--- src/rtl/fetch_pkg.sv ---
// Shared fetch/decode types: the {pc, instr} entry carried through the fetch queue.
package fetch_pkg;

    typedef struct packed {
        logic [31:0] pc;
        logic [31:0] instr;
    } fetch_entry_t;

    localparam int          FETCH_WIDTH = 2;
    localparam logic [31:0] NOP_INSTR   = 32'h0000_0013;

endpackage

--- src/rtl/fetch_queue_if.sv ---
// Fetch-side and decode-side handshake bundle of the fetch queue.
// The master modport is the fetch/decode pair; the slave modport is the queue.
interface fetch_queue_if;
    import fetch_pkg::*;

    logic                            flush;
    logic                            fq_in_valid;
    logic                            fq_in_ready;
    logic [31:0]                     fq_in_pc;
    logic [FETCH_WIDTH-1:0][31:0]    fq_in_instr;
    logic [FETCH_WIDTH-1:0]          fq_out_valid;
    logic [FETCH_WIDTH-1:0][31:0]    fq_out_pc;
    logic [FETCH_WIDTH-1:0][31:0]    fq_out_instr;
    logic [1:0]                      fq_deq_count;

    modport master (
        output flush, fq_in_valid, fq_in_pc, fq_in_instr, fq_deq_count,
        input  fq_in_ready, fq_out_valid, fq_out_pc, fq_out_instr
    );

    modport slave (
        input  flush, fq_in_valid, fq_in_pc, fq_in_instr, fq_deq_count,
        output fq_in_ready, fq_out_valid, fq_out_pc, fq_out_instr
    );

endinterface

--- src/rtl/fetch_queue.sv ---
// Dual-width instruction fetch queue: accepts a {pc, instr} pair per fetch cycle,
// presents the oldest two entries to the dual-issue decoder, emptied by flush.
module fetch_queue
    import fetch_pkg::*;
#(
    parameter int DEPTH = 8
) (
    input  logic          clk,
    input  logic          rst,
    fetch_queue_if.slave  fq
);

    localparam int PTR_W = $clog2(DEPTH);
    localparam int CNT_W = $clog2(DEPTH + 1);

    fetch_entry_t       mem_q [DEPTH];
    logic [PTR_W-1:0]   wr_ptr_q, wr_ptr_d;
    logic [PTR_W-1:0]   rd_ptr_q, rd_ptr_d;
    logic [CNT_W-1:0]   count_q,  count_d;
    logic [CNT_W-1:0]   deq_req;
    logic [CNT_W-1:0]   deq_eff;
    logic               enq;
    logic [PTR_W-1:0]   wr_ptr_p1;
    logic [PTR_W-1:0]   rd_ptr_p1;

    // Ready depends only on the registered count so a same-cycle dequeue never frees space early.
    always_comb begin
        fq.fq_in_ready = (count_q <= CNT_W'(DEPTH - 2));
        enq            = fq.fq_in_valid & fq.fq_in_ready;
        wr_ptr_p1      = wr_ptr_q + PTR_W'(1);
        rd_ptr_p1      = rd_ptr_q + PTR_W'(1);
        deq_req        = CNT_W'(fq.fq_deq_count);
        deq_eff        = (deq_req > count_q) ? count_q : deq_req;
    end

    // Next pointers and occupancy; flush overrides any same-cycle enqueue or dequeue.
    always_comb begin
        wr_ptr_d = wr_ptr_q;
        rd_ptr_d = rd_ptr_q + PTR_W'(deq_eff);
        count_d  = count_q - deq_eff;
        if (enq) begin
            wr_ptr_d = wr_ptr_q + PTR_W'(2);
            count_d  = count_q + CNT_W'(2) - deq_eff;
        end
        if (fq.flush) begin
            wr_ptr_d = '0;
            rd_ptr_d = '0;
            count_d  = '0;
        end
    end

    // Pointer and count registers, cleared immediately on reset.
    always_ff @(posedge clk or posedge rst) begin
        if (rst) begin
            wr_ptr_q <= '0;
            rd_ptr_q <= '0;
            count_q  <= '0;
        end else begin
            wr_ptr_q <= wr_ptr_d;
            rd_ptr_q <= rd_ptr_d;
            count_q  <= count_d;
        end
    end

    // Storage writes both slots of an accepted pair; contents are not reset since count gates them.
    always_ff @(posedge clk) begin
        if (enq && !fq.flush) begin
            mem_q[wr_ptr_q]  <= '{pc: fq.fq_in_pc,             instr: fq.fq_in_instr[0]};
            mem_q[wr_ptr_p1] <= '{pc: fq.fq_in_pc + 32'd4,     instr: fq.fq_in_instr[1]};
        end
    end

    // Oldest two entries fall through combinationally; lanes without a valid entry read as zero.
    always_comb begin
        fq.fq_out_valid[0] = (count_q != '0);
        fq.fq_out_valid[1] = (count_q >= CNT_W'(2));
        fq.fq_out_pc       = '0;
        fq.fq_out_instr    = '0;
        if (fq.fq_out_valid[0]) begin
            fq.fq_out_pc[0]    = mem_q[rd_ptr_q].pc;
            fq.fq_out_instr[0] = mem_q[rd_ptr_q].instr;
        end
        if (fq.fq_out_valid[1]) begin
            fq.fq_out_pc[1]    = mem_q[rd_ptr_p1].pc;
            fq.fq_out_instr[1] = mem_q[rd_ptr_p1].instr;
        end
    end

endmodule
--- src/flat_wrapper.sv ---
// flat-port wrapper written by rule: the top's interface ports become plain ports
module fetch_queue_flat import fetch_pkg::*;
#(
    parameter int DEPTH = 8
)
  (clk, rst, fq_flush, fq_fq_in_valid, fq_fq_in_pc, fq_fq_in_instr, fq_fq_deq_count, fq_fq_in_ready, fq_fq_out_valid, fq_fq_out_pc, fq_fq_out_instr);
  fetch_queue_if fq_i ();
  input  logic clk;
  input  logic rst;
  input wire logic [$bits(fq_i.flush)-1:0] fq_flush;
  input wire logic [$bits(fq_i.fq_in_valid)-1:0] fq_fq_in_valid;
  input wire logic [$bits(fq_i.fq_in_pc)-1:0] fq_fq_in_pc;
  input wire logic [$bits(fq_i.fq_in_instr)-1:0] fq_fq_in_instr;
  input wire logic [$bits(fq_i.fq_deq_count)-1:0] fq_fq_deq_count;
  output wire logic [$bits(fq_i.fq_in_ready)-1:0] fq_fq_in_ready;
  output wire logic [$bits(fq_i.fq_out_valid)-1:0] fq_fq_out_valid;
  output wire logic [$bits(fq_i.fq_out_pc)-1:0] fq_fq_out_pc;
  output wire logic [$bits(fq_i.fq_out_instr)-1:0] fq_fq_out_instr;
  assign fq_i.flush = fq_flush;
  assign fq_i.fq_in_valid = fq_fq_in_valid;
  assign fq_i.fq_in_pc = fq_fq_in_pc;
  assign fq_i.fq_in_instr = fq_fq_in_instr;
  assign fq_i.fq_deq_count = fq_fq_deq_count;
  assign fq_fq_in_ready = fq_i.fq_in_ready;
  assign fq_fq_out_valid = fq_i.fq_out_valid;
  assign fq_fq_out_pc = fq_i.fq_out_pc;
  assign fq_fq_out_instr = fq_i.fq_out_instr;
  fetch_queue #(.DEPTH(DEPTH)) u_core (.clk(clk), .rst(rst), .fq(fq_i));
endmodule
--- config.mk ---
export PLATFORM = ihp-sg13g2
export DESIGN_NAME = fetch_queue_flat
export DESIGN_NICKNAME = d
export VERILOG_FILES = /design/src/rtl/fetch_pkg.sv /design/src/rtl/fetch_queue_if.sv /design/src/rtl/fetch_queue.sv /design/src/flat_wrapper.sv
export SDC_FILE = /design/constraint.sdc
export NUM_CORES = 1
export LEC_CHECK = 0
export ABC_CLOCK_PERIOD_IN_PS = 1300
export BUFFER_PORTS_ARGS = -buffer_cell sg13g2_buf_1
export CORE_MARGIN = 24
export CORE_UTILIZATION = 55
export CTS_BUF_LIST = sg13g2_buf_4
export DETAILED_ROUTE_END_ITERATION = 7
export PLACE_DENSITY_LB_ADDON = 0.15
export SLEW_MARGIN = 20
export SYNTH_ARGS = -nofsm -noshare
export SYNTH_HDL_FRONTEND = slang
export SYNTH_SLANG_ARGS = --single-unit
--- constraint.sdc ---
create_clock -name clk -period 1.3 [get_ports clk]
set_input_delay 0.13 -clock clk [delete_from_list [all_inputs] [get_ports clk]]
set_output_delay 0.13 -clock clk [all_outputs]
set_load 0.05 [all_outputs]
==> results of run 1 <==
[kinds of logic after synthesis]
group	Yosys count	synth area share (%)
other cells	1	0.01410
compound gates	489	8.755
flops	513	48.82
mux	556	24.21
buf+inv	263	5.967
simple gates	674	11.16
xor+xnor	38	1.072
[power groups by stage]
stage                     logic, W  clock network (W)  registers [W]
after CTS                   0.0128            0.00751         0.0288
after global placement      0.0110                  0         0.0288
after global routing        0.0148            0.00824         0.0292
final                       0.0139            0.00755         0.0290
after detailed placement    0.0114                  0         0.0290
after floorplan            0.00807                  0         0.0283
[registers in the layout (all words and copies together) (netlist names)]
register and flops:
u_core.mem_q 504, u_core.count_q 4, u_core.rd_ptr_q 3, u_core.wr_ptr_q 2
[worst paths after layout]
| kind | cells past startpoint | slack (ps) | endpoint |
|---|---|---|---|
| setup / recovery | 9 | -630 | fq_fq_out_pc[46] |
| hold / removal | 3 | 80 | u_core.mem_q[6][38] |
| setup reg to reg | 10 | -150 | u_core.mem_q[0][30] |
| hold reg to reg | 2 | 310 | u_core.mem_q[5][34] |
| max in group asynchronous | 4 | 780 | u_core.count_q[2] |
| min in group asynchronous | 3 | 220 | u_core.wr_ptr_q[2] |
[cell type report]
type	instances	area, sq um
Clock buffer	113	1640
Clock inverter	62	388.3
Fill cell	3120	17860
Inverter	13	85.28
Multi-Input combinational cell	1757	24840
Sequential cell	513	25140
Tie cell	504	3658
Timing Repair Buffer	908	18850
[per-layer routing]
layer | up-vias | GRT usage (%)
Metal1 | 11613 | -
Metal2 | 11075 | 28.67
Metal3 | 757 | 18.70
Metal4 | 12 | 0.09684
Metal5 | - | 0.03236
[metrics by stage]
step	setup TNS [ps]	util (%)	hold WS [ps]
global placement	-30990	68.10	290.1
floorplan	-529.3	-	259.1
finish	-80280	80.68	81.83
detailed placement	-36700	68.15	290.9
global route	-130680	80.68	6.867
CTS	-74410	76.39	8.405
[worst register-to-register path: stages, from the launching register on]
cell and delay [ps]:
dfrbpq_2 190, buf_1 70, nand3_1 70, nand3b_1 120
buf_4 120, nor3_2 180, buf_2 140, buf_8 80
buf_16 80, buf_2 110, mux2_1 180
[cell usage in the layout, fill, tap and decap left out, drive strengths merged]
cell	instances
buf	925
dfrbpq	513
tiehi	504
mux2	437
a21oi	336
nor2	244
nor2b	215
o21ai	134
nand2b	124
mux4	119
dlygate4sd3	96
inv	75
nand2	25
xnor2	24
nand4	16
xor2	14
and2	14
nand3	12
a221oi	10
nor3	10
a22oi	9
nor4	5
and4	4
and3	3
or2	1
nand3b	1
[timing repair]
item,in CTS,in global routing
hold endpoints to repair,368,4
pin swaps,60,60
setup buffers,49,70
endpoints found under the setup margin,472,489
hold buffers,95,1
resized for setup,403,368
==> summary.txt, run 1 <==
Setup path
  – Startpoint types: flip-flop
  – Worst Setup End Kind: output pin
  – Worst path cell trace: buf_4, buf_16, buf_16, mux2_1, o21ai_1, mux2_1, a221oi_1, buf_2, buf_8
  – Critical Path AT: 1800 ps
  – Crit path buffers/inverters: 5
  – Cell family with most CP delay: buffers and inverters
  – Crit-path slowest cell: dfrbpq_2
  – RR Startpoint: u_core.count_q[2]
  – WP data required: 1170 ps
  – Crit path from: u_core.rd_ptr_q[1]
  – Critical path class: flip-flop to output pin
  – Crit-path max cell delay: 250 ps
  – CP Max Fanout: 8

Job
  – Max-cap violations: 0

Power and ir drop
  – P_leak: 1982 nW
  – Reg power frac: 57.4%
  – Pwr/cell area: 676.4 mW/mm^2
  – Clk pwr share: 15.0%
  – Sw Share: 23.75%
  – Internal power: 0.03847 W
  – Combinational share of power: 27.6%
  – Pwr Total: 0.05046 W
  – Maximum VDD drop: 11.34 mV
  – Switching power of the nets: 0.01198 W

GRT
  – GRT Resource Usage Total: 11.63%
  – GRT Residual Overflow: 0
  – Initial antenna violation count: 1
  – First-pass GRT wire length: 173.5 mm
  – Largest net degree at the start of global routing: 17
  – Number of global-route vias before repair: 23549

Yosys
  – Top cell type's share of synthesized area: 48.82%
  – Syn Area/Cell: 20.31 sq um
  – #FFs+latches synth: 513
  – Top-count cell post-synth: dfrbpq_1
  – Synthesized cell area: 0.05148 sq mm
  – Synth cell types: 32
  – Area contributors post-synth: dfrbpq_1 (49%), mux2_1 (15%), mux4_1 (8.8%)
  – Top post-synthesis cells by count: dfrbpq_1 (513), mux2_1 (437), a21oi_1 (336)
  – Sequential area share after synthesis: 48.82%
  – Post-synth top flop: dfrbpq_1
  – Library cell with the largest summed area after synthesis: dfrbpq_1
  – Post-Syn Instances: 2534
  – Yosys warns: 1

Timing
  – Max-fanout violation count: 1
  – Slew @ Worst Pin: 291.0 ps
  – Final setup fails: 467
  – Setup slack after layout: -634.7 ps
  – Final Hold Violating Endpoints: 0
  – Slew Limit Headroom: 88.39%
  – Period utilization: 148.8%
  – Fmax: 516.9 MHz
  – RSZ-0062 raised after global routing: true
  – Tmin final: 1935 ps
  – Slew Viols, Final: 0
  – Clock Skew: 27.00 ps

Status
  – Status: finished, violations left
  – Failing checks: fanout limit, setup timing

Floorplanning
  – # IOs: 233
  – Die Wd: 353.9 microns
  – Starting density of the core: 55.67%
  – Vert. Die Dim: 353.9 microns
  – Row count: 80
  – Tapcells: 0
  – Die Footprint: 0.1253 sq mm
  – Core area: 0.09246 sq mm

Layout
  – Design area: 0.07460 sq mm
  – Fin nets: 3910
  – Antenna fix cells: 0
  – Fin cells: 3870
  – Area growth, synth to finish: 44.92%
  – Fraction of layout cells with a size suffix above 1: 27.39%

Detailed routing
  – Total vias in the final route: 23457
  – Metal2 WL: 65.93 mm
  – DRC Markers: 0
  – WL Metal3: 52.17 mm
  – DR iter-0 viols: 1483
  – Via/cell ratio: 6.061
  – Metal4 Wirelength: 5.066 mm
  – DRT antenna net count: 0
  – Post-Route WL: 123.3 mm
  – Highest metal used: Metal5
  – WL/cell: 31.86 microns
  – Drt first pass iters: 5

Clock network
  – Clock slew at reported path FFs: 50 ps
  – Clk Tree Root Cell: buf_4
  – CTS tree: done
  – H-tree levels: 4
  – CTS sink cnt: 513
  – Total clock buffers created by CTS: 111
  – Clock Latency Late Sink: 540 ps
  – CTS Buffer Depth: 3

Worst hold path
  – Hold Path Origin: fq_fq_in_pc[6]
  – Hold Path Class: primary input to flip-flop

Placement
  – Port bufs: 232
  – Placed cell area: 0.06302 sq mm
  – DP HPWL: 84.63 mm
  – Placer Congestion: 0.5436
  – Pre-CTS setup slack: -464.8 ps
  – Placed cell count: 3501
Note: power is estimated with default switching activity, not from simulation.
==> run 2, diff against run 1 <==
--- a/config.mk
+++ b/config.mk
@@ -5,10 +5,10 @@
 export SDC_FILE = /design/constraint.sdc
 export NUM_CORES = 1
 export LEC_CHECK = 0
-export ABC_CLOCK_PERIOD_IN_PS = 1300
+export ABC_CLOCK_PERIOD_IN_PS = 1950
 export BUFFER_PORTS_ARGS = -buffer_cell sg13g2_buf_1
 export CORE_MARGIN = 24
-export CORE_UTILIZATION = 55
+export CORE_UTILIZATION = 61
 export CTS_BUF_LIST = sg13g2_buf_4
 export DETAILED_ROUTE_END_ITERATION = 7
 export PLACE_DENSITY_LB_ADDON = 0.15
==> constraint.sdc (replaced) <==
create_clock -name clk -period 1.95 [get_ports clk]
set_input_delay 0.195 -clock clk [delete_from_list [all_inputs] [get_ports clk]]
set_output_delay 0.195 -clock clk [all_outputs]
set_load 0.05 [all_outputs]
==> run 2 against run 1 <==
  * The flow still finishes with violations (fanout limit, setup timing)
  * Sequential power decreased by 33%
  * Global-route usage grew 0.17 points
  * Clock power shrank 36%
  * Utilization shrank 0.62 points
  * Hold slack got worse by 7.1 ps
  * Sequential share of layout area grew 3.9 points
  * Register-to-register slack improved by 270 ps
==> summary.txt, run 2 (synthesis gave the netlist of run 1 again) <==
Status
  – Status: finished, violations left
  – Failing checks: fanout limit, setup timing

Timing
  – Slew Limit Headroom: 84.29% (-4.1 points)
  – Tmin final: 1967 ps
  – Final Hold Violating Endpoints: 0 (unchanged)
  – Setup slack after layout: -17.48 ps (+617.2 ps)
  – Hold WS: 74.69 ps (-7.138 ps)
  – Fmax: 508.3 MHz
  – Clock Skew: 17.02 ps (-9.982 ps)
  – Slew Viols, Final: 0 (unchanged)
  – RSZ-0062 raised after global routing: true
  – Slew @ Worst Pin: 393.9 ps (+102.9 ps)
  – Final setup fails: 3 (-99%)
  – Period utilization: 100.9%
  – Max-fanout violation count: 1 (unchanged)

Floorplanning
  – Die Footprint: 0.1146 sq mm (-8.5%)
  – Tapcells: 0 (unchanged)
  – Vert. Die Dim: 338.5 microns (-4.4%)
  – Die Wd: 338.5 microns (-4.4%)
  – Row count: 76 (-5.0%)
  – Starting density of the core: 61.70% (+6.0 points)
  – # IOs: 233 (unchanged)
  – Core area: 0.08343 sq mm (-9.8%)

GRT
  – Largest net degree at the start of global routing: 17 (unchanged)
  – First-pass GRT wire length: 163.5 mm (-5.8%)
  – GRT Resource Usage Total: 11.80% (+0.17 points)
  – GRT Residual Overflow: 0 (unchanged)
  – Initial antenna violation count: 0 (-1)
  – Number of global-route vias before repair: 22628 (-3.9%)

Clock network
  – CTS sink cnt: 513 (unchanged)
  – Total clock buffers created by CTS: 109 (-1.8%)
  – Clock slew at reported path FFs: 50 ps (about the same)
  – H-tree levels: 4 (unchanged)
  – CTS Buffer Depth: 3 (unchanged)
  – CTS tree: done
  – Clk Tree Root Cell: buf_4
  – Clock Latency Late Sink: 490 ps (-50 ps)

Worst hold path
  – Hold Path Class: primary input to flip-flop

Layout
  – Fin nets: 3729 (-4.6%)
  – Most frequent cells in the layout: dfrbpq_1 (508), tiehi (504), mux2_1 (437)
  – Antenna fix cells: 0 (unchanged)
  – Largest regs: u_core.mem_q x504, u_core.count_q x4, u_core.rd_ptr_q x3
  – Most common cell after layout, fill and taps aside: dfrbpq_1
  – Area growth, synth to finish: 29.76%
  – Fraction of layout cells with a size suffix above 1: 21.42% (-6.0 points)
  – Top reg by flops: u_core.mem_q
  – Design area: 0.06680 sq mm (-10%)
  – Max reg flops: 504 (unchanged)

Detailed routing
  – Via/cell ratio: 6.117 (+0.92%)
  – DR iter-0 viols: 1338 (-9.8%)
  – DRT antenna net count: 0 (unchanged)
  – Drt first pass iters: 4 (-1)
  – Post-Route WL: 111.5 mm (-9.6%)
  – WL/cell: 30.39 microns (-4.6%)
  – DRC Markers: 0 (unchanged)
  – Total vias in the final route: 22449 (-4.3%)

Power and ir drop
  – Combinational share of power: 25.7% (-1.9 points)
  – Reg power frac: 59.4% (+2.0 points)
  – Pwr/cell area: 485.5 mW/mm^2 (-28%)
  – Sw Share: 23.14% (-0.61 points)
  – Switching power of the nets: 0.007506 W (-37%)
  – Internal power: 0.02492 W (-35%)
  – Clk pwr share: 14.9% (about the same)
  – P_leak: 1661 nW (-16%)
  – Maximum VDD drop: 6.632 mV (-42%)

Setup path
  – Startpoint types: flip-flop
  – CP Max Fanout: 8 (unchanged)
  – Critical Path AT: 1770 ps (-30 ps)
  – Critical path class: flip-flop to output pin
  – Worst Setup End Kind: output pin
  – WP data required: 1750 ps (+580 ps)

Placement
  – Port bufs: 232 (unchanged)
  – Placer Congestion: 0.5241 (-3.6%)
  – DP HPWL: 80.83 mm (-4.5%)
  – Placed cell area: 0.05890 sq mm (-6.5%)

Job
  – Max-cap violations: 0 (unchanged)
## run 2: final timing paths
kind,startpoint,to,slack [ps],depth (start not counted)
setup reg to reg,u_core.count_q[2],u_core.mem_q[2][1],120,11
hold reg to reg,u_core.mem_q[5][53],u_core.mem_q[5][53],310,2
setup / recovery,u_core.rd_ptr_q[1],fq_fq_out_instr[43],-20,9
max in group asynchronous,rst,u_core.rd_ptr_q[0],1310,4
hold / removal,fq_fq_in_pc[25],u_core.mem_q[6][57],70,3
min in group asynchronous,rst,u_core.wr_ptr_q[2],330,3
## run 2: timing repair
item                                    4_1_cts  5_1_grt
hold buffers                                 81        6
resized for setup                           349      379
endpoints found under the setup margin      141      166
hold endpoints to repair                    306       18
setup buffers                                12       36
pin swaps                                     8       33
## run 2: metal layers
layer   wire (microns)  track usage (%)  up-vias
Metal5               0                0        -
Metal1               -                -    11206
Metal3           44270            17.29      639
Metal4            4863           0.7525        0
Metal2           62390            30.58    10604
## run 2: metrics by stage
| step | cells | setup TNS [ps] | setup slack, ps | utilization [%] | power, W |
|---|---|---|---|---|---|
| finish | 3670 | -36.32 | -17.48 | 80.07 | 0.03243 |
| global placement | 3380 | 0 | 240.8 | 70.59 | 0.02595 |
| detailed placement | 3381 | -532.7 | -60.30 | 70.60 | 0.02634 |
| floorplan | 3037 | 0 | 389.1 | - | 0.02408 |
| CTS | 3628 | -205.7 | -19.56 | 76.34 | 0.03149 |
| global route | 3670 | -8276 | -166.0 | 80.07 | 0.03364 |
## run 2: power groups by stage
stage | combinational [W] | clock, W | sequential [W]
floorplan | 0.00523 | 0 | 0.0189
global placement | 0.00678 | 0 | 0.0192
detailed placement | 0.00701 | 0 | 0.0193
CTS | 0.00750 | 0.00482 | 0.0192
global route | 0.00889 | 0.00528 | 0.0195
finish | 0.00834 | 0.00483 | 0.0193
## run 2: final cells by class
class                      count  area, sq um
tie                          504         3658
multi-input combinational   1757        24420
clock buffer                 113         1640
inverter                      13        78.02
timing repair buffer         729        11610
fill                        2988        16630
sequential                   513        25140
clock inverter                41        243.1
## run 2: critical path, stage by stage, from the launching register on
cell and delay [ps]:
dfrbpq_2 230, buf_16 100, buf_16 80, buf_8 80, buf_16 80, buf_16 70
o21ai_1 200, mux4_1 280, nor2_2 60, buf_8 100
==> run 3, diff against run 2 <==
--- a/config.mk
+++ b/config.mk
@@ -12,6 +12,7 @@
 export CTS_BUF_LIST = sg13g2_buf_4
 export DETAILED_ROUTE_END_ITERATION = 7
 export PLACE_DENSITY_LB_ADDON = 0.15
+export REMOVE_ABC_BUFFERS = 1
 export SLEW_MARGIN = 20
 export SYNTH_ARGS = -nofsm -noshare
 export SYNTH_HDL_FRONTEND = slang
==> run 3 against run 2 <==
  * The run still ends with fanout limit, setup timing unresolved
  * Die area stayed put
  * Sequential cell count unchanged
  * Maximum frequency decreased by 0.67%
  * Clock power up 1%
==> summary.txt, run 3 (synthesis gave the netlist of run 1 again) <==
Timing
  – Tmin final: 1981 ps (+13.29 ps)
  – Slew Limit Headroom: 85.26% (+0.97 points)
  – RSZ-0062 raised after global routing: true
  – Setup TNS: -87.83 ps (-51.51 ps)
  – Final Hold Violating Endpoints: 0 (unchanged)
  – Final setup fails: 11 (+8)
  – Setup slack after layout: -30.77 ps (-13.29 ps)
  – Fmax: 504.9 MHz (-0.67%)
  – Max-fanout violation count: 1 (unchanged)
  – Period utilization: 101.6% (+0.68 points)
  – Slew Viols, Final: 0 (unchanged)
  – Slew @ Worst Pin: 369.6 ps (-24.32 ps)
  – Clock Skew: 28.96 ps (+11.94 ps)

GRT
  – GRT Resource Usage Total: 11.72% (-0.084 points)
  – Initial antenna violation count: 0 (unchanged)
  – GRT Residual Overflow: 0 (unchanged)
  – First-pass GRT wire length: 161.6 mm (-1.2%)
  – Number of global-route vias before repair: 22388 (-1.1%)
  – Largest net degree at the start of global routing: 17 (unchanged)

Power and ir drop
  – Maximum VDD drop: 10.49 mV (+58%)
  – Switching power of the nets: 0.007441 W (-0.86%)
  – Combinational share of power: 25.3% (-0.4 points)
  – Reg power frac: 59.5% (about the same)
  – Pwr/cell area: 487.2 mW/mm^2 (+0.34%)
  – Internal power: 0.02485 W (-0.29%)
  – Sw Share: 23.04% (-0.10 points)
  – P_leak: 1661 nW (about the same)
  – Clk pwr share: 15.2% (+0.3 points)

Layout
  – Multi-input logic area: 0.02427 sq mm (-0.63%)
  – Antenna fix cells: 0 (unchanged)
  – Fin nets: 3722 (-0.19%)
  – Most common cell after layout, fill and taps aside: dfrbpq_1
  – Reg area: 0.02514 sq mm (unchanged)
  – Max reg flops: 504 (unchanged)
  – Fin cells: 3677 (+0.19%)
  – Area growth, synth to finish: 28.77%
  – Most frequent cells in the layout: dfrbpq_1 (508), tiehi (504), mux2_1 (437)
  – Fraction of layout cells with a size suffix above 1: 20.70% (-0.72 points)
  – Top reg by flops: u_core.mem_q
  – Filler Cells Inserted: 3080 (+3.1%)
  – Largest regs: u_core.mem_q x504, u_core.count_q x4, u_core.rd_ptr_q x3

Setup path
  – CP Max Fanout: 8 (unchanged)
  – Worst path cell trace: buf_8, buf_1, buf_8, buf_8, buf_8, nor2b_1, a21oi_1, mux4_1, nor2_2, buf_8
  – Crit-path slowest cell: mux4_1
  – Most frequent CP cell: buf_8
  – Critical Path AT: 1790 ps (+20 ps)
  – Critical path class: flip-flop to output pin
  – WP data required: 1750 ps (about the same)
  – Worst Setup End Kind: output pin
  – Cell family with most CP delay: buffers and inverters
  – Crit-path max cell delay: 250 ps (-30 ps)
  – Crit path buffers/inverters: 6 (unchanged)
  – Startpoint types: flip-flop

Clock network
  – Clk Tree Root Cell: buf_4
  – Clock Latency Late Sink: 530 ps (+40 ps)
  – Total clock buffers created by CTS: 109 (unchanged)
  – Clock slew at reported path FFs: 50 ps (about the same)
  – CTS tree: done
  – CTS sink cnt: 513 (unchanged)
  – CTS Buffer Depth: 3 (unchanged)
  – H-tree levels: 4 (unchanged)

Detailed routing
  – DR iter-0 viols: 1272 (-4.9%)
  – DRC Markers: 0 (unchanged)
  – WL Metal3: 44.32 mm (+0.11%)
  – Post-Route WL: 109.0 mm (-2.3%)
  – Metal4 Wirelength: 3.931 mm (-19%)
  – DRT antenna net count: 0 (unchanged)
  – WL/cell: 29.65 microns (-2.4%)
  – Drt first pass iters: 6 (+2)
  – Metal2 WL: 60.72 mm (-2.7%)
  – Total vias in the final route: 22297 (-0.68%)
  – Via/cell ratio: 6.064 (-0.87%)

Floorplanning
  – Starting density of the core: 61.70% (unchanged)
  – Tapcells: 0 (unchanged)
  – Die Footprint: 0.1146 sq mm (unchanged)
  – Die Wd: 338.5 microns (unchanged)
  – Vert. Die Dim: 338.5 microns (unchanged)
  – Core area: 0.08343 sq mm (unchanged)
  – Row count: 76 (unchanged)
  – # IOs: 233 (unchanged)

Job
  – Max-cap violations: 0 (unchanged)

Worst hold path
  – Hold Path Class: primary input to flip-flop

Status
  – Status: finished, violations left
  – Failing checks: fanout limit, setup timing

Placement
  – DP HPWL: 79.46 mm (-1.7%)
  – Port bufs: 232 (unchanged)
  – Pre-CTS setup slack: 137.7 ps (+198.0 ps)
  – Placer Congestion: 0.5111 (-2.5%)
  – Placed cell count: 3365 (-0.47%)
## run 3: area by class of cell
type                    instances  area share, %
clock inverters                55         0.4954
inverters                      13         0.1232
clock buffers                 113          2.474
flip-flops and latches        513          37.93
tie cells                     504          5.518
multi-input cells            1757          36.61
repair buffers                722          16.85
## run 3: repair_timing
item	CTS	global route
setup endpoints to repair	129	137
gates resized for setup	369	289
pin swaps	10	51
setup buffers	21	35
cloned	0	0
hold buffers	87	3
endpoints found under the hold margin	340	4
## run 3: worst paths after layout
check | startpoint | to | slack, ps | cells past startpoint
worst min register to register | u_core.mem_q[3][35] | u_core.mem_q[3][35] | 310 | 2
max in group asynchronous | rst | u_core.count_q[2] | 1360 | 4
worst max register to register | u_core.count_q[0] | u_core.mem_q[0][56] | 130 | 7
min in group asynchronous | rst | u_core.count_q[0] | 280 | 3
worst min-delay path | fq_fq_in_pc[3] | u_core.mem_q[4][35] | 90 | 3
worst max-delay path | u_core.rd_ptr_q[1] | fq_fq_out_instr[8] | -30 | 10
## run 3: worst register-to-register path: cells and delay by family (launching register included)
kind	cells	stage delay [ps]
and+or+nand+nor	3	690
buffers and inverters	3	530
DFF	1	270
muxes	1	230
## run 3: layer usage
metal,track usage (%),part of all wire (%)
Metal3,17.65,41
Metal2,30.15,56
Metal4,0.3470,3.6
Metal5,0,0.034
## run 3: power groups by stage
stage / clock network [W] / registers (W) / logic (W)
final: 0.00490 / 0.0192 / 0.00818
after global routing: 0.00535 / 0.0194 / 0.00873
after CTS: 0.00489 / 0.0191 / 0.00757
after detailed placement: 0 / 0.0193 / 0.00704
after global placement: 0 / 0.0192 / 0.00681
after floorplan: 0 / 0.0191 / 0.00627
## run 3: metrics by stage
| step | power, W | cell area, sq um | hold WS [ps] | util [%] |
|---|---|---|---|---|
| global placement | 0.02599 | 58910 | 289.0 | 70.62 |
| detailed placement | 0.02635 | 58910 | 293.8 | 70.62 |
| CTS | 0.03161 | 64160 | 0.4353 | 76.91 |
| global route | 0.03352 | 66290 | 14.39 | 79.46 |
| finish | 0.03230 | 66290 | 87.91 | 79.46 |
| floorplan | 0.02532 | 52130 | 247.7 | - |
